`config.mk`:
```
export PLATFORM = asap7
export DESIGN_NAME = int_ctrl
export DESIGN_NICKNAME = d
export VERILOG_FILES = /design/src/rtl/int_ctrl_pkg.sv /design/src/rtl/int_ctrl_irq_sync.sv /design/src/rtl/int_ctrl.sv
export SDC_FILE = /design/constraint.sdc
export NUM_CORES = 1
export LEC_CHECK = 0
export BUFFER_PORTS_ARGS = -buffer_cell BUFx2_ASAP7_75t_R
export CAP_MARGIN = 20
export CORE_ASPECT_RATIO = 0.9
export CORE_MARGIN = 1
export CORE_UTILIZATION = 47
export CORNER = WC
export CTS_CLUSTER_DIAMETER = 15
export CTS_CLUSTER_SIZE = 16
export DETAILED_ROUTE_END_ITERATION = 7
export HOLD_SLACK_MARGIN = 2.0
export PLACE_DENSITY = 0.71
export SYNTH_ARGS = -nofsm -noshare
export SYNTH_HDL_FRONTEND = slang
export SYNTH_SLANG_ARGS = --single-unit
export TNS_END_PERCENT = 5
```
`constraint.sdc`:
```
# times in ps, capacitances in fF
create_clock -name mem_clk -period 897 [get_ports mem_clk]
set_clock_uncertainty 10 [all_clocks]
set_input_delay 89.7 -clock mem_clk [delete_from_list [all_inputs] [get_ports mem_clk]]
set_output_delay 89.7 -clock mem_clk [all_outputs]
set_load 1 [all_outputs]
```
`src/rtl/int_ctrl_pkg.sv`:
```
// Shared CP0 definitions: exception codes, CP0 register indices, interrupt FSM states
// and the interrupt priority encoder.
package int_ctrl_pkg;

  localparam int unsigned NUM_HW_IRQ = 6;
  localparam int unsigned NUM_IP     = 8;

  localparam logic [4:0] EX_CODE_INT  = 5'h00;
  localparam logic [4:0] EX_CODE_ADEL = 5'h04;
  localparam logic [4:0] EX_CODE_ADES = 5'h05;
  localparam logic [4:0] EX_CODE_SYS  = 5'h08;
  localparam logic [4:0] EX_CODE_BP   = 5'h09;
  localparam logic [4:0] EX_CODE_RI   = 5'h0a;
  localparam logic [4:0] EX_CODE_OV   = 5'h0c;

  localparam logic [4:0] CP0_REG_STATUS = 5'd12;
  localparam logic [4:0] CP0_REG_CAUSE  = 5'd13;
  localparam logic [4:0] CP0_REG_EPC    = 5'd14;

  typedef enum logic [1:0] {
    ST_IDLE    = 2'd0,
    ST_REQ     = 2'd1,
    ST_SERVICE = 2'd2
  } int_state_e;

  // Highest set index wins (IP7 highest, IP0 lowest).
  function automatic logic [2:0] prio_idx(input logic [NUM_IP-1:0] vec);
    logic [2:0] idx;
    idx = 3'd0;
    for (int i = 0; i < NUM_IP; i++) begin
      if (vec[i]) idx = 3'(i);
    end
    return idx;
  endfunction

endpackage

```
`src/rtl/int_ctrl_irq_sync.sv`:
```
// One interrupt line: synchronizer chain plus a history flop for rising-edge detection.
module irq_sync #(
  parameter int unsigned SYNC_STAGES = 2
) (
  input  logic mem_clk,
  input  logic rst,
  input  logic irq_raw,
  output logic sync_dly,
  output logic rise_c
);

  logic [SYNC_STAGES-1:0] chain;
  logic                   prev;

  always_ff @(posedge mem_clk) begin
    if (rst) begin
      chain <= '0;
      prev  <= 1'b0;
    end else begin
      chain <= {chain[SYNC_STAGES-2:0], irq_raw};
      prev  <= chain[SYNC_STAGES-1];
    end
  end

  // History resets low, so a line already high at reset release reads as a rise.
  assign sync_dly = prev;
  assign rise_c   = chain[SYNC_STAGES-1] & ~prev;

endmodule

```
`src/rtl/int_ctrl.sv`:
```
// Interrupt controller: synchronizes device lines, keeps pending state and
// sequences one interrupt request at a time toward the pipeline.
module int_ctrl
  import int_ctrl_pkg::*;
#(
  parameter int unsigned SYNC_STAGES = 2,
  parameter logic [5:0]  EDGE_MASK   = 6'b111111
) (
  input  logic       mem_clk,
  input  logic       rst,
  input  logic [5:0] irq_in,
  input  logic       ie,
  input  logic       exl,
  input  logic [7:0] int_mask,
  input  logic [1:0] sw_int,
  input  logic       int_ack,
  input  logic       eret,
  output logic [5:0] int_sig_out,
  output logic       int_req,
  output logic [2:0] int_id,
  output logic       busy
);

  int_state_e state;
  logic [5:0] pending;
  logic [5:0] sync_dly;
  logic [5:0] rise_c;
  logic [5:0] ack_clr_c;
  logic [7:0] eligible_c;

  for (genvar g = 0; g < NUM_HW_IRQ; g++) begin : g_sync
    irq_sync #(.SYNC_STAGES(SYNC_STAGES)) u_sync (
      .mem_clk  (mem_clk),
      .rst      (rst),
      .irq_raw  (irq_in[g]),
      .sync_dly (sync_dly[g]),
      .rise_c   (rise_c[g])
    );
  end

  assign eligible_c  = {pending, sw_int} & int_mask;
  assign int_sig_out = pending;

  // Acknowledge clears the hardware line being serviced; sw_int lines are not ours.
  always_comb begin
    ack_clr_c = '0;
    if (state == ST_REQ && int_ack && int_id >= 3'd2)
      ack_clr_c = 6'(6'd1 << (int_id - 3'd2));
  end

  // A new edge on the same cycle as its clear keeps the line pending.
  always_ff @(posedge mem_clk) begin
    if (rst) begin
      pending <= '0;
    end else begin
      for (int i = 0; i < NUM_HW_IRQ; i++) begin
        if (EDGE_MASK[i]) pending[i] <= (pending[i] & ~ack_clr_c[i]) | rise_c[i];
        else              pending[i] <= sync_dly[i];
      end
    end
  end

  always_ff @(posedge mem_clk) begin
    if (rst) begin
      state   <= ST_IDLE;
      int_req <= 1'b0;
      int_id  <= 3'd0;
      busy    <= 1'b0;
    end else begin
      case (state)
        ST_IDLE: begin
          if (eligible_c != 8'd0 && ie && !exl) begin
            state   <= ST_REQ;
            int_req <= 1'b1;
            int_id  <= prio_idx(eligible_c);
          end
        end
        ST_REQ: begin
          if (int_ack) begin
            state   <= ST_SERVICE;
            int_req <= 1'b0;
            busy    <= 1'b1;
          end else if (!eligible_c[int_id] || !ie || exl) begin
            state   <= ST_IDLE;
            int_req <= 1'b0;
          end
        end
        ST_SERVICE: begin
          if (eret) begin
            state <= ST_IDLE;
            busy  <= 1'b0;
          end
        end
        default: begin
          state   <= ST_IDLE;
          int_req <= 1'b0;
          busy    <= 1'b0;
        end
      endcase
    end
  end

endmodule
```
==> key figures <==
Floorplanning
  • Core area: 40.4 sq um
  • Core Rows: 22
  • Starting density of the core: 49.0%
  • Die H: 8.16 um
  • Ports: 33
  • DIE AREA: 72.1 sq um
  • Die Width: 8.84 um

Synth
  • Yosys warns: 1
  • Area contributors post-synth: DFFHQNx1, NOR2x1, AO32x1
  • Area of the mapped netlist: 19.8 sq um
  • Synth unique cells: 29
  • Post-synth net total: 158
  • Seq cells post-synth: 31
  • Synth top area share: 45.7%
  • Cells after Synth: 136
  • Mean Syn Cell Area: 0.145 sq um
  • Register area share after synthesis: 45.7%
  • Synth area leader: DFFHQNx1

Setup path
  • Startpoint types: flop
  • Critical Path RT: 797 ps
  • FF-to-FF End: int_req$_SDFFE_PP0P_
  • Crit path to: int_id[1]
  • Worst path depth: 2
  • Worst reg2reg path depth: 5
  • CP Class: flop to primary output
  • Crit path DAT: 292 ps
  • Worst path slowest cell: DFFHQNx1
  • Critical path peak fanout: 9
  • Crit-path cells: INVx4 > BUFx2
  • R2r setup slk: 520 ps
  • Crit path launch: int_id[1]$_SDFFE_PP0P_
  • Worst Path Buf+Inv: 2
  • Critical Path End Type: primary output
  • Kind of cell adding the most delay to the critical path: flip-flops
  • Slowest cell delay on critical path: 143 ps
  • Worst R2R Start: int_id[1]$_SDFFE_PP0P_

Global routing
  • Largest net degree at the start of global routing: 19
  • Global-route wire length before repair: 547 um
  • Gr usage total: 6.10%
  • Vias in the first global route: 1,280
  • GRT overflow: 0

Timing
  • Period minus WS final: 392 ps
  • Final Hold Vio Count: 0
  • Final max-slew violation count: 0
  • Rel. slew slack: 53.8%
  • Final setup vio count: 0
  • Slew @ Worst Pin: 148 ps
  • Max Clk Rate: 2550 MHz
  • Setup TNS: 0 ps
  • Unrepaired setup endpoints after global routing: false
  • Final worst path period share: 43.7%

Worst hold path
  • Worst Hold Path Cells: 2
  • Hold Crit Class: input port to flop

Route
  • WL/cell: 1.58 um
  • DRC Markers: 0
  • Via count: 1,250
  • Number of routed nets with antenna violations: 0
  • M2 WL: 121 um
  • M3 routed WL: 155 um
  • M4 wire len: 33 um
  • Vias/cell: 6.01
  • DRT Wirelength: 329 um
  • DR iter-0 viols: 6
  • Pre-antenna DRT Iters: 4

Layout
  • Share of layout cells above drive strength 1: 41.5%
  • Ant diodes: 0
  • Final Non-Filler Cells: 208
  • Filler cells: 220
  • Sequential Area: 9.04 sq um
  • Multi-input gate area in the final layout: 8.50 sq um
  • Nets: 185
  • Synth-to-Final Area Change: 17.4%

CTS
  • CTS Buf Count: 5
  • CTS clock-pin slew for the worst setup and hold paths: 47 ps
  • CTS tree: built
  • H-tree depth: 2
  • Later-pin clock latency in the skew report: 74 ps
  • CTS sink cnt: 31
  • # Post-CTS Setup Buffers: 0
  • Clock root cell: BUFx2
  • Post-CTS Resized: 0
  • Hold_buf cts: 0
  • Clock Path Buffers: 2

Flow run
  • Max Cap Violations: 0

Status
  • Status: completed

Pwr
  • P_leak: 263 nW
  • Total power: 0.0711 mW
  • Pwr/cell area: 3060 mW/mm^2
  • Peak supply drop: 1.12 mV

Placement
  • PortBufs: 32
  • Cell Count Post-Placement: 200
  • Post-DP HPWL: 265 um
  • GP Congestion: 0.500
[how the worst min path moves through the flow]
stage / startpoint / end / slack, ps
2_1_floorplan: g_sync[0].u_sync.chain[0]$_SDFF_PP0_ / g_sync[0].u_sync.chain[1]$_SDFF_PP0_ / 62
3_3_place_gp: g_sync[4].u_sync.chain[0]$_SDFF_PP0_ / g_sync[4].u_sync.chain[1]$_SDFF_PP0_ / 62
3_5_place_dp: g_sync[4].u_sync.chain[0]$_SDFF_PP0_ / g_sync[4].u_sync.chain[1]$_SDFF_PP0_ / 62
4_1_cts: irq_in[5] / g_sync[5].u_sync.chain[0]$_SDFF_PP0_ / 26
5_1_grt: irq_in[3] / g_sync[3].u_sync.chain[0]$_SDFF_PP0_ / 19
6_report: irq_in[5] / g_sync[5].u_sync.chain[0]$_SDFF_PP0_ / 28
[state kept, by name, summed over array words and instances (netlist names)]
register and cells:
busy 1, int_req 1, g_sync.u_sync.sync_dly 6, int_sig_out 6, g_sync.u_sync.chain 12, state 2
int_id 3
[synth_stat cells]
cell	instances
BUFx3	5
DFFHQNx1	31
OR4x1	5
BUFx12f	1
OR3x1	4
OAI21x1	3
BUFx6f	1
AO22x1	2
AND4x2	1
AO221x1	1
AO32x1	7
INVx1	9
INVx4	2
OA211x2	1
AO31x2	2
AND5x1	2
BUFx2	5
AOI21x1	4
NAND2x1	5
INVx2	8
NOR2x1	12
AOI221x1	2
AOI22x1	3
OA31x2	2
OR2x2	1
AO211x2	2
AO21x1	4
AND2x2	9
AND4x1	2
[cells by family (layout without fill, tap and decap cells)]
family / count (synthesis) / after routing / share of synthesized area (%)
AOI/OAI and AO/OA: 33 / 33 / 23.9
DFF: 31 / 31 / 45.7
and+or+nand+nor: 41 / 41 / 19.1
buffers and inverters: 31 / 59 / 11.3
[routing by layer]
metal  GRT usage, %  share of wire (%)
M6                0                  0
M3             11.3                 47
M2             12.3                 37
M4             3.39                 10
M5             3.12                5.8
M7                0                  0
[cell usage in the layout, fill, tap and decap left out, drive strengths merged]
| cell type | instances |
|---|---|
| OR3 | 4 |
| AOI221 | 2 |
| AO211 | 2 |
| OR2 | 1 |
| AO32 | 7 |
| OAI21 | 3 |
| AND5 | 2 |
| NOR2 | 12 |
| NAND2 | 5 |
| AO31 | 2 |
| AO22 | 2 |
| AO221 | 1 |
| AO21 | 4 |
| AOI22 | 3 |
| AND4 | 3 |
| OR4 | 5 |
| INV | 19 |
| BUF | 40 |
| DFFHQN | 31 |
| AOI21 | 4 |
| OA31 | 2 |
| AND2 | 9 |
| OA211 | 1 |
[cell type report]
type,instances,area share (%)
clock buffer,8,4.46
sequential,31,38.9
tap,44,5.52
timing repair buffer,32,10.0
inverter,19,4.46
multi-input combinational,74,36.6
[where the power goes]
group	internal, mW	total (mW)	switching [mW]	leakage, nW
clock	0.0163	0.0272	0.0109	18.4
sequential	0.0337	0.0350	0.00121	83.6
combinational	0.00427	0.00886	0.00443	161
[per-stage QoR]
stage          hold slack [ps]  utilization [%]  worst slack, ps  area, sq um
2_1_floorplan             61.7                -              564         19.8
3_3_place_gp              62.0             54.9              521         22.2
4_1_cts                   25.6             57.5              504         23.2
6_report                  28.3             57.5              505         23.2
3_5_place_dp              62.2             54.9              516         22.2
5_1_grt                   19.2             57.5              491         23.2
Power figures use the tool's default switching activity.
